===== src/rtl/fifo_sync_lvl.sv =====
// fifo_sync_lvl: single-clock FIFO with occupancy level, watermark flags and sticky error flags.
// Define FIFO_SYNC_LVL_FWFT_EN for first-word-fall-through output; the default is a registered read.
module fifo_sync_lvl #(
  parameter int DATA_WIDTH   = 32,
  parameter int ADDR_BITS    = 4,
  parameter int AFULL_LEVEL  = (1 << ADDR_BITS) - 2,
  parameter int AEMPTY_LEVEL = 2
) (
  input  logic                  clk_i,
  input  logic                  resetn_i,
  input  logic [DATA_WIDTH-1:0] data_in,
  input  logic                  w_en,
  input  logic                  r_en,
  input  logic                  err_clr,
  output logic [DATA_WIDTH-1:0] data_out,
  output logic                  fifo_empty,
  output logic                  fifo_full,
  output logic                  almost_full,
  output logic                  almost_empty,
  output logic [ADDR_BITS:0]    level,
  output logic                  overflow,
  output logic                  underflow
);

  localparam int DEPTH = 1 << ADDR_BITS;
  localparam logic [ADDR_BITS:0] AF_LVL = (ADDR_BITS+1)'(AFULL_LEVEL);
  localparam logic [ADDR_BITS:0] AE_LVL = (ADDR_BITS+1)'(AEMPTY_LEVEL);

  logic [ADDR_BITS:0]    wptr_q, wptr_d;
  logic [ADDR_BITS:0]    rptr_q, rptr_d;
  logic                  ovf_q, ovf_d;
  logic                  udf_q, udf_d;
  logic                  wr_acc, rd_acc;
  logic [DATA_WIDTH-1:0] mem [DEPTH];

  // Status is decoded purely from registered pointers, so no input reaches any flag combinationally.
  assign level        = wptr_q - rptr_q;
  assign fifo_empty   = (wptr_q == rptr_q);
  assign fifo_full    = (wptr_q[ADDR_BITS] != rptr_q[ADDR_BITS]) &&
                        (wptr_q[ADDR_BITS-1:0] == rptr_q[ADDR_BITS-1:0]);
  assign almost_full  = (level >= AF_LVL);
  assign almost_empty = (level <= AE_LVL);
  assign overflow     = ovf_q;
  assign underflow    = udf_q;

  assign wr_acc = w_en && !fifo_full;
  assign rd_acc = r_en && !fifo_empty;

  always_comb begin
    wptr_d = wptr_q;
    rptr_d = rptr_q;
    ovf_d  = ovf_q;
    udf_d  = udf_q;
    if (wr_acc) wptr_d = wptr_q + 1'b1;
    if (rd_acc) rptr_d = rptr_q + 1'b1;
    // A new error in the same cycle as err_clr must survive the clear.
    if (err_clr) begin
      ovf_d = 1'b0;
      udf_d = 1'b0;
    end
    if (w_en && fifo_full)  ovf_d = 1'b1;
    if (r_en && fifo_empty) udf_d = 1'b1;
  end

  always_ff @(posedge clk_i or negedge resetn_i) begin
    if (!resetn_i) begin
      wptr_q <= '0;
      rptr_q <= '0;
      ovf_q  <= 1'b0;
      udf_q  <= 1'b0;
    end else begin
      wptr_q <= wptr_d;
      rptr_q <= rptr_d;
      ovf_q  <= ovf_d;
      udf_q  <= udf_d;
    end
  end

  always_ff @(posedge clk_i) begin
    if (wr_acc) mem[wptr_q[ADDR_BITS-1:0]] <= data_in;
  end

`ifdef FIFO_SYNC_LVL_FWFT_EN
  assign data_out = fifo_empty ? '0 : mem[rptr_q[ADDR_BITS-1:0]];
`else
  logic [DATA_WIDTH-1:0] dout_q, dout_d;

  always_comb begin
    dout_d = dout_q;
    if (rd_acc) dout_d = mem[rptr_q[ADDR_BITS-1:0]];
  end

  always_ff @(posedge clk_i or negedge resetn_i) begin
    if (!resetn_i) dout_q <= '0;
    else           dout_q <= dout_d;
  end

  assign data_out = dout_q;
`endif

endmodule


===== config.mk =====
export PLATFORM = ihp-sg13g2
export DESIGN_NAME = fifo_sync_lvl
export DESIGN_NICKNAME = d
export VERILOG_FILES = /design/src/rtl/fifo_sync_lvl.sv
export SDC_FILE = /design/constraint.sdc
export NUM_CORES = 1
export LEC_CHECK = 0
export BUFFER_PORTS_ARGS = -buffer_cell sg13g2_buf_1
export CAP_MARGIN = 10
export CORE_MARGIN = 20
export CORE_UTILIZATION = 28
export CTS_CLUSTER_DIAMETER = 60
export DETAILED_ROUTE_END_ITERATION = 8
export GPL_ROUTABILITY_DRIVEN = 0
export GPL_TIMING_DRIVEN = 0
export PLACE_DENSITY = 0.43
export SLEW_MARGIN = 0
export SYNTH_ARGS = -nofsm -noshare
export SYNTH_HDL_FRONTEND = slang
export SYNTH_SLANG_ARGS = --single-unit

===== constraint.sdc =====
create_clock -name clk_i -period 3.2 [get_ports clk_i]
set_input_delay 0.32 -clock clk_i [delete_from_list [all_inputs] [get_ports clk_i]]
set_output_delay 0.32 -clock clk_i [all_outputs]
set_load 0.02 [all_outputs]

**Word level (Yosys, flattened, before mapping)**

Memory sizes are Yosys's and may differ from the RTL's. A register that Yosys moved wholly into a read port is not among the register bits.
Cells that the tools add are included.

- Bits in registers: 12
- Memory bits (writable): 512
- Input port bits: 37
- Output and inout bits: 43
- Memories: 1
- Latch bits: 0
- Memory bits (read-only): 0

Memory list:

| memory | depth | width | read ports | clocked after Yosys merged registers in | write ports | line | source |
|---|---|---|---|---|---|---|---|
| mem | 16 | 32 | 1 | 1 | 1 | 34 | `logic [DATA_WIDTH-1:0] mem [DEPTH];` |

- Shifts and indexed selects: 0
- Reduce and logical (&&, ||, !) cells: 10
- Multiply operators: 0
- Bitwise operators: 0
- Multiplexer cells: 5
- $lt $le $gt $ge: 2
- Divide/modulo/power cells: 0
- Equality and inequality tests: 3
- $add $sub $neg: 3

Operators with widths:

| kind | number |
|---|---|
| adder 5 x 1 -> 5 bit (second input constant) | 2 |
| == test 5 bit | 1 |
| greater-or-equal comparator 5 x 4 -> 1 bit (second input constant) | 1 |
| less-or-equal comparator 5 x 2 -> 1 bit (second input constant) | 1 |
| logical AND 1 bit | 5 |
| two-way mux 1 bit | 5 |
| subtractor 5 bit | 1 |
| == test 4 bit | 1 |
| nonzero test 2 bit | 2 |
| logical NOT 1 bit | 3 |
| inequality test 1 bit | 1 |

**Depth between registers and ports, before layout**

Gate-level depths: netlist (run 1).

- Word-level depth: 6
- Gate-level depth with buffers: 12
- Depth with buffers taken out: 6

**Worst setup path after synthesis (run 1)**

Ideal clock, no wire load.

- Kind: reg2out
- Start point: reg rptr_q[0]
- End point: out almost_empty
- Data required time: 2.880 ns
- Data arrival time: 1.379 ns
- Cell stages (with the launch flop): 9
- Setup slack: 1.501 ns
- Buffers on the path: 2
- Path through: dfrbpq_1 buf_1 nor2b_1 a21oi_1 buf_2 nand2_1 a21oi_1 nor4_1 nor4_1

- Longest elaborated chain between the ends: 2

Ends and longest elaborated chain:

| item | line | source |
|---|---|---|
| from (decl) | 30 | `logic [ADDR_BITS:0] rptr_q, rptr_d;` |
| from (signal assigned) | 73 | `rptr_q <= rptr_d;` |
| subtractor 5 bit | 37 | `assign level = wptr_q - rptr_q;` |
| net level[4] | 20 | `output logic [ADDR_BITS:0] level,` |
| less-or-equal comparator 5 x 2 -> 1 bit | 42 | `assign almost_empty = (level <= AE_LVL);` |
| to (decl) | 19 | `output logic almost_empty,` |

The timed path passes the listed nets, and every way through them passes these cells.

**Worst setup path after layout (run 1)**

- Start point: reg rptr_q[0]
- End point: out almost_empty

- Longest elaborated chain between the ends: 2

Ends and longest elaborated chain:

| item | line |
|---|---|
| subtractor 5 bit | 37 |
| less-or-equal comparator 5 x 2 -> 1 bit | 42 |

No other way between the ends.

==> results of run 1 <==
-- cell type report --
type	count	area, um2	share of cell area [%]
inverters	10	58.06	0.1008
plain buffers	198	2745	4.766
clock inverters	50	344.7	0.5985
clock buffers	133	5663	9.831
multi-input cells	858	16520	28.67
flip-flops and latches	556	27240	47.29
repair buffers	182	1321	2.293
tie cells	512	3716	6.451
-- stage by stage --
stage / hold WS [ps] / instance area, um2
6_report: 201.3 / 57600
4_1_cts: 114.0 / 57600
3_3_place_gp: 278.6 / 50610
3_5_place_dp: 285.3 / 51590
2_1_floorplan: 263.7 / 50270
5_1_grt: 142.2 / 57600
-- logic make-up (layout without fill, tap and decap cells) --
| kind of cell | after synthesis | count (layout) | synth area share [%] |
|---|---|---|---|
| muxes | 640 | 640 | 30.53 |
| DFF | 556 | 556 | 58.50 |
| buffers and inverters | 208 | 573 | 6.020 |
| AOI/OAI and AO/OA | 141 | 141 | 3.256 |
| and+or+nand+nor | 60 | 60 | 1.146 |
| xor gates and xnor gates | 17 | 17 | 0.5300 |
| other | 1 | 512 | 0.01559 |
-- power breakdown --
| group | switching [W] | total (W) | internal (W) |
|---|---|---|---|
| Combinational | 0.00361 | 0.00830 | 0.00469 |
| Sequential | 0.00108 | 0.0150 | 0.0139 |
| Clock | 0.00260 | 0.00832 | 0.00571 |
| Total | 0.00729 | 0.0316 | 0.0243 |
-- cell usage after synthesis --
cell | number | share of area, %
xor2_1 | 4 | 0.12
nand2_1 | 9 | 0.14
nand4_1 | 4 | 0.094
a22oi_1 | 66 | 1.5
nor4_1 | 3 | 0.070
mux2_2 | 28 | 1.2
xnor2_1 | 13 | 0.41
nor3_1 | 1 | 0.019
nor2_1 | 17 | 0.26
buf_2 | 20 | 0.39
dfrbpq_1 | 556 | 58
buf_16 | 11 | 1.1
nand2_2 | 1 | 0.023
a21oi_1 | 36 | 0.70
nor2b_1 | 5 | 0.097
mux2_1 | 484 | 19
nand3b_1 | 3 | 0.082
buf_1 | 107 | 1.7
nand2b_1 | 4 | 0.078
and2_1 | 3 | 0.058
buf_8 | 46 | 2.3
nand3_1 | 8 | 0.16
inv_2 | 2 | 0.031
buf_4 | 14 | 0.44
a21o_1 | 33 | 0.90
inv_1 | 8 | 0.094
and4_1 | 2 | 0.062
mux4_1 | 128 | 10
o21ai_1 | 6 | 0.12
tiehi | 1 | 0.016
-- registers in the layout, indices dropped and copies added, names as in the netlist --
| name | flops |
|---|---|
| overflow | 1 |
| mem | 512 |
| data_out | 32 |
| rptr_q | 5 |
| underflow | 1 |
| wptr_q | 5 |
-- layer usage --
| metal | wire (um) | vias to the layer above | GRT usage (%) | part of all wire [%] |
|---|---|---|---|---|
| Metal2 | 56470 | 7031 | 16.29 | 50 |
| Metal4 | 896 | 0 | 0 | 0.79 |
| Metal3 | 56420 | 73 | 13.26 | 50 |
| Metal1 | - | 7764 | - | - |
| Metal5 | 0 | - | 0 | 0 |
-- critical path: stages, from the launching register on --
cell and delay (ps):
dfrbpq_1 170, buf_1 230, buf_2 230, buf_2 160, buf_1 500, inv_1 190, nand2_1 90, a21oi_1 50
nor4_1 300, buf_1 220
-- how the worst max path moves through the flow --
stage,slack [ps],endpoint,cells after the start
floorplan,1500,almost_empty,8
global placement,870,data_out[4],1
detailed placement,560,mem[3][29],13
CTS,250,almost_empty,9
global route,80,almost_empty,9
finish,400,almost_empty,9
==> results.py, run 1 <==
metrics = {
    "outcome": {
        "status": "finished with violations",
        "failed_checks": "max-fanout violations",
    },
    "clocking": {
        "clock_path_buffers": 3,
        "ctsHoldBuffers": 0,
        "cts_max_level": 4,
        "clkSinkCount": 556,
        "cts_setup_buffers": 0,
        "cts_root_buffer": "buf_16",
        "cts_resized": 0,
        "clk_latency_ps": 350,
        "tritoncts": "built",
        "clk_pin_slew_ps": 20,
        "numCtsBuffers": 112,
    },
    "sta": {
        "rsz0062_at_grt": "false",
        "fin_ws_ps": 398.1,
        "worst_pin_slew_ps": 623.5,
        "fin_skew_ps": 9.083,
        "slew_viol_final": 0,
        "period_share_pct": 87.56,
        "drv_fanout": 1,
        "hold_violations": 0,
        "final.min_clock_period_ps": 2802,
        "setup_viol": 0,
        "relSlewSlack_pct": 75.13,
        "fin_tns_setup_ps": 0,
        "fmax_mhz": 356.9,
    },
    "yosys": {
        "yosysUniqueCellTypes": 30,
        "ys_warn_count": 1,
        "syn_inst": 1623,
        "synth_area_um2": 46560,
        "synth_seq_area_share_pct": 58.50,
        "ys_ff_latch": 556,
        "syn_area_per_cell_um2": 28.69,
    },
    "route": {
        "drtPass1Iterations": 4,
        "ant_nets": 0,
        "drc": 0,
        "via_per_inst": 5.950,
        "via_count": 14868,
        "wl_um": 113800,
        "wl_per_cell_um": 45.53,
        "first_iter_violations": 539,
    },
    "setup_path": {
        "r2r_cells": 14,
        "reg2reg_slack_ps": 540,
        "worstReg2RegEnd": "mem[3][27]",
        "worst_ep_required_time_ps": 2880,
        "start_kind": "register",
        "timing.rr.start": "wptr_q[3]",
        "cp-end-kind": "output port",
        "crit_type": "register to output port",
        "crit_start": "rptr_q[0]",
        "cp.arrival_ps": 2480,
        "crit_path_max_fanout": 8,
    },
    "cells_and_area": {
        "final_nets": 2467,
        "most-common-layout-cells": "556 x dfrbpq_1, 512 x tiehi, 484 x mux2_1, 289 x buf_1, 128 x mux4_1",
        "finalCoreUtilization_pct": 34.95,
        "diodes": 0,
        "fillers": 10088,
        "fin_cells": 2499,
        "area_growth_pct": 23.70,
        "layout-drive-gt1-share_pct": 11.24,
        "mostFrequentLayoutCell": "dfrbpq_1",
    },
    "placed_design": {
        "post-place-ws_ps": 564.0,
        "hpwl_um": 86350,
        "dp_cells": 2316,
        "port_buffers": 46,
    },
    "worst_hold_path": {
        "worstHoldPathType": "input pin to register",
        "hold_depth": 3,
        "min_to": "overflow",
        "hold_start": "w_en",
    },
    "global_route": {
        "grt_use_total_pct": 7.328,
        "grt_pass1_vias": 16676,
        "grt_antenna_before_repair": 1,
        "grt_pass1_wl_um": 157700,
        "overflow": 0,
        "grt_max_degree": 17,
    },
    "floorplan": {
        "die_y_um": 447.8,
        "coreArea_um2": 164800,
        "die_w_um": 447.8,
        "rows": 107,
        "ios": 80,
        "start_util_pct": 28.25,
        "die_area_um2": 200500,
        "taps": 0,
    },
    "pwr": {
        "design_power_total_w": 0.03164,
        "leakagePower_nw": 7137,
        "irDropWorstVdd_uv": 12060,
        "powerDensity_nw_per_um2": 549.3,
    },
    "job": {
        "drv_cap": 0,
    },
}
(Power assumes the default switching activity.)
==> inputs of run 2 (changes only) <==
Settings changed: PLACE_DENSITY 0.43 to 0.45.
Clock period 3.2 ns to 2.5 ns, I/O delays scaled along.
==> run 2 against run 1 <==
Against the previous run:
- the flow still finishes with violations (max-fanout violations)
- non-clock buffer count is 5 higher
- hold slack got worse by 61 ps
- final area grew 0.24%
- first-iteration DRC count fell by 10%
- core utilization increased by 0.083 points
- clock power up 29%
- critical endpoint is now mem[5][29]
- largest cell class unchanged
==> results.py, run 2 (same netlist as run 1, synthesis figures left out) <==
metrics = {
    "sta": {
        "drv_fanout": 1,
        "worst_pin_slew_ps": 574.1,
        "hold_ws_ps": 139.9,
        "fin_tns_setup_ps": 0,
        "slew_viol_final": 0,
        "setup_viol": 0,
        "hold_violations": 0,
        "fmax_mhz": 420.4,
        "relSlewSlack_pct": 77.10,
        "period_share_pct": 95.14,
        "final.min_clock_period_ps": 2379,
        "fin_skew_ps": 13.01,
    },
    "setup_path": {
        "worst_ep_required_time_ps": 2720,
        "start_kind": "register",
        "crit_type": "register to register",
        "cp_common_cell": "buf_1",
        "crit_path_max_fanout": 8,
        "critical_path.cell_chain": "buf_16, buf_1, xnor2_1, nand4_1, nand2b_1, buf_8, buf_1, nand3_1, nor2_1, buf_4, buf_8, buf_1, mux2_1",
        "cp-end-kind": "register",
        "timing.rr.start": "wptr_q[3]",
        "crit_start": "wptr_q[3]",
        "cp.arrival_ps": 2600,
        "cpPeakStageDelay_ps": 350,
        "crit_slowest_cell": "buf_1",
    },
    "floorplan": {
        "rows": 107,
        "die_area_um2": 200500,
        "start_util_pct": 28.25,
        "ios": 80,
        "die_w_um": 447.8,
        "coreArea_um2": 164800,
        "die_y_um": 447.8,
        "taps": 0,
    },
    "global_route": {
        "grt_pass1_vias": 16681,
        "grt_antenna_before_repair": 0,
        "grt_max_degree": 17,
        "overflow": 0,
        "grt_use_total_pct": 7.235,
        "grt_pass1_wl_um": 156500,
    },
    "route": {
        "via_count": 14854,
        "ant_nets": 0,
        "wl_per_cell_um": 44.84,
        "wl_um": 112300,
        "drc": 0,
        "first_iter_violations": 484,
        "via_per_inst": 5.932,
        "drtPass1Iterations": 4,
    },
    "placed_design": {
        "dp_cells": 2317,
        "port_buffers": 46,
        "hpwl_um": 86080,
    },
    "clocking": {
        "tritoncts": "built",
        "clk_pin_slew_ps": 20,
        "clk_latency_ps": 350,
        "clkSinkCount": 556,
        "ctsHoldBuffers": 0,
        "cts_max_level": 4,
        "clock_path_buffers": 3,
        "numCtsBuffers": 111,
        "cts_root_buffer": "buf_16",
    },
    "cells_and_area": {
        "mostFrequentLayoutCell": "dfrbpq_1",
        "final_nets": 2471,
        "fillers": 10020,
        "multi_input_area_um2": 16540,
        "regArea_um2": 27240,
        "most-common-layout-cells": "556 x dfrbpq_1, 512 x tiehi, 484 x mux2_1, 270 x buf_1",
        "diodes": 0,
        "fin_cells": 2504,
        "area_growth_pct": 23.99,
        "layout-drive-gt1-share_pct": 12.46,
        "largest_register_ffs": 512,
    },
    "pwr": {
        "power.share.sequential_pct": 47.5,
        "switchingPower_w": 0.009289,
        "pwr-share-comb_pct": 26.2,
        "power_frac_clock_pct": 26.3,
        "p_sw_share_pct": 22.93,
        "irDropWorstVdd_uv": 8728,
        "leakagePower_nw": 7144,
        "powerDensity_nw_per_um2": 701.6,
        "design_power_total_w": 0.04051,
        "internal_power_w": 0.03121,
    },
    "worst_hold_path": {
        "hold_start": "w_en",
        "worstHoldPathType": "input pin to register",
    },
    "job": {
        "drv_cap": 0,
    },
    "outcome": {
        "status": "finished with violations",
        "failed_checks": "max-fanout violations",
    },
}
-- run 2: cell types whose count changed in the layout (fill, tap and decap cells not counted) --
cell and delta:
inv_2 +7, nor4_2 +2, buf_2 +22, buf_8 -1, buf_1 -19, inv_4 -2, inv_1 -5, buf_4 +2
buf_16 +1, nor4_1 -2
-- run 2: per-layer routing --
layer | vias up | wire length, um | GRT usage, %
Metal1 | 7779 | - | -
Metal2 | 6953 | 55820 | 16.14
Metal3 | 113 | 55300 | 12.99
Metal4 | 9 | 1140 | 0.05989
Metal5 | - | 23 | 0
-- run 2: critical path: cells and delay by family (launching register included) --
kind	cells	cell delay, ps
buffers and inverters	7	1120
and+or+nand+nor	4	480
muxes	1	250
DFF	1	210
xor gates and xnor gates	1	210
-- run 2: path summary, 6_finish.rpt --
| path | to | slack, ps | cells after the start |
|---|---|---|---|
| max | mem[5][29] | 120 | 13 |
| min | overflow | 140 | 3 |
| max reg2reg | mem[5][29] | 120 | 13 |
| min reg2reg | wptr_q[4] | 290 | 1 |
| max in group asynchronous | wptr_q[2] | 1260 | 4 |
| min in group asynchronous | data_out[27] | 430 | 2 |
-- run 2: per-stage QoR --
stage	util, %	area, um2	setup WS, ps
floorplan	-	50270	871.2
global placement	30.70	50610	212.5
detailed placement	31.31	51600	-136.1
CTS	34.98	57660	3.961
global route	35.03	57740	-15.65
finish	35.03	57740	121.4
-- run 2: power groups by stage --
stage	Clock, W	Combinational (W)	Sequential [W]
global placement	0	0.0103	0.0192
detailed placement	0	0.0107	0.0194
floorplan	0	0.00767	0.0189
CTS	0.0108	0.0108	0.0193
global route	0.0111	0.0115	0.0195
finish	0.0107	0.0106	0.0192
-- run 2: final cells by class --
type | instances | share of cell area [%]
sequential | 556 | 47.17
buffer | 198 | 4.755
timing repair buffer | 187 | 2.445
tie | 512 | 6.436
multi-input combinational | 858 | 28.64
inverter | 10 | 0.1006
clock buffer | 133 | 9.845
clock inverter | 50 | 0.6002
-- run 2: timing repair --
action / in CTS / in global routing
pin swaps: 0 / 2
resized for setup: 12 / 16
setup buffers: 0 / 4
setup endpoints to repair: 70 / 181
==> inputs of run 3 (changes only) <==
Settings changed: PLACE_DENSITY 0.45 to 0.42.
Clock period 2.5 ns to 1.9 ns, I/O delays scaled along.
==> run 3 against run 2 <==
Against the previous run:
- sequential cell count is the same
- the run ends with max-fanout violations, negative setup slack unresolved
- critical path depth grew 3
- routed wire length grew 3.4%
==> results.py, run 3 (same netlist as run 1, synthesis figures left out) <==
metrics = {
    "setup_path": {
        "reg2reg_slack_ps": -80,
        "timing.rr.start": "rptr_q[0]",
        "crit_buf_inv": 11,
        "crit_path_max_fanout": 8,
        "crit_type": "register to register",
        "cp.arrival_ps": 2200,
        "worstReg2RegEnd": "mem[2][3]",
        "start_kind": "register",
        "crit_family": "buffers and inverters",
        "cp_common_cell": "buf_8",
        "r2r_cells": 16,
        "cp-end-kind": "register",
        "cpPeakStageDelay_ps": 230,
        "crit_slowest_cell": "dfrbpq_2",
        "critical_path.cell_chain": "buf_2, buf_8, buf_16, xnor2_1, nand4_1, buf_1, nand2b_2, buf_8, buf_2, inv_4, nor4_1, buf_4, buf_1, buf_8, buf_8, mux2_1",
        "worst_ep_required_time_ps": 2130,
    },
    "pwr": {
        "power_frac_clock_pct": 26.2,
        "switchingPower_w": 0.01270,
        "powerDensity_nw_per_um2": 901.8,
        "internal_power_w": 0.04251,
        "power.share.sequential_pct": 45.9,
        "leakagePower_nw": 7016,
        "irDropWorstVdd_uv": 17050,
        "p_sw_share_pct": 23.00,
        "pwr-share-comb_pct": 27.9,
    },
    "clocking": {
        "clkSinkCount": 556,
        "tritoncts": "built",
        "clk_pin_slew_ps": 20,
        "clock_path_buffers": 3,
        "clk_latency_ps": 350,
        "cts_root_buffer": "buf_16",
        "numCtsBuffers": 113,
        "cts_max_level": 4,
    },
    "floorplan": {
        "coreArea_um2": 164800,
        "ios": 80,
        "start_util_pct": 28.25,
        "die_w_um": 447.8,
        "die_area_um2": 200500,
        "taps": 0,
        "rows": 107,
        "die_y_um": 447.8,
    },
    "sta": {
        "slew_viol_final": 0,
        "relSlewSlack_pct": 79.20,
        "worst_pin_slew_ps": 521.5,
        "fin_skew_ps": 26.56,
        "drv_fanout": 1,
        "fmax_mhz": 506.1,
        "hold_violations": 0,
        "setup_viol": 49,
        "rsz0062_at_grt": "true",
        "period_share_pct": 104.0,
        "final.min_clock_period_ps": 1976,
        "fin_ws_ps": -75.75,
        "fin_tns_setup_ps": -1026,
    },
    "cells_and_area": {
        "area_growth_pct": 31.49,
        "final_nets": 2555,
        "layout-drive-gt1-share_pct": 16.70,
        "diodes": 0,
        "largest_register_ffs": 512,
        "fin_cells": 2593,
        "mostFrequentLayoutCell": "dfrbpq_1",
        "most-common-layout-cells": "552 x dfrbpq_1, 512 x tiehi, 484 x mux2_1, 246 x buf_1, 177 x buf_16",
    },
    "global_route": {
        "use_metal4_pct": 0.02891,
        "metal2_usage_pct": 16.42,
        "grt_pass1_vias": 16989,
        "grt_max_degree": 17,
        "grt_pass1_wl_um": 160100,
        "grt_antenna_before_repair": 1,
        "overflow": 0,
        "grtUsagemetal3_pct": 13.53,
        "grt_use_total_pct": 7.441,
        "busiest_layer": "Metal2",
    },
    "worst_hold_path": {
        "hold_depth": 2,
        "hold_start": "data_in[0]",
        "worstHoldPathType": "input pin to register",
        "min_to": "mem[12][0]",
    },
    "route": {
        "metal3_length_um": 56930,
        "wl_per_cell_um": 44.76,
        "drtPass1Iterations": 4,
        "metal2_length_um": 58260,
        "via_count": 15168,
        "first_iter_violations": 462,
        "ant_nets": 0,
        "wl_metal4_um": 881,
        "drc": 0,
        "wl_um": 116100,
        "via_per_inst": 5.850,
    },
    "placed_design": {
        "dp_cells": 2317,
        "hpwl_um": 87540,
        "port_buffers": 46,
    },
    "outcome": {
        "status": "finished with violations",
        "failed_checks": "max-fanout violations, negative setup slack",
    },
    "job": {
        "drv_cap": 0,
    },
}
[run 3: power by group through the flow]
stage	clock network, W	registers (W)	logic (W)
detailed placement	0	0.0254	0.0142
CTS	0.0146	0.0254	0.0146
global placement	0	0.0253	0.0137
global route	0.0151	0.0258	0.0166
finish	0.0145	0.0253	0.0154
floorplan	0	0.0249	0.0101
[run 3: how the worst max path moves through the flow]
stage / cells after the start / end / start / slack, ps
3_3_place_gp: 1 / data_out[28] / resetn_i / -360
2_1_floorplan: 8 / almost_empty / rptr_q[0] / 330
4_1_cts: 11 / almost_empty / wptr_q[1] / -100
3_5_place_dp: 13 / mem[3][15] / rptr_q[0] / -750
6_report: 16 / mem[2][3] / rptr_q[0] / -80
5_1_grt: 11 / almost_empty / wptr_q[1] / -260
[run 3: stage by stage]
stage          util [%]  total power [W]  worst slack (ps)  hold WS, ps  area [um2]
2_1_floorplan         -          0.03497             331.2        263.7       50270
6_report          37.15          0.05522            -75.75        132.8       61230
4_1_cts           35.56          0.05459            -99.19        16.64       58620
3_5_place_dp      31.31          0.03964            -746.5        277.8       51600
5_1_grt           37.15          0.05751            -256.4      0.01171       61230
3_3_place_gp      30.70          0.03893            -363.4        277.7       50610
[run 3: area by class of cell]
class                      count  area (um2)
sequential                   556       27250
inverter                      10       61.69
buffer                       187        2890
tie                          512        3716
clock buffer                 141        5895
fill                        9830      103600
multi-input combinational    858       16600
timing repair buffer         280        4469
clock inverter                49       348.4
[run 3: repair_timing]
item	4_1_cts	5_1_grt
hold buffers	4	7
setup buffers	25	67
pin swaps	7	13
gates cloned	0	0
endpoints found under the setup margin	550	436
hold endpoints to repair	3	22
resized for setup	138	203
[run 3: per-layer routing]
metal   share of wire, %  up-vias
Metal1                 -     7962
Metal5                 0        -
Metal2                50     7124
Metal4              0.76        0
Metal3                49       82
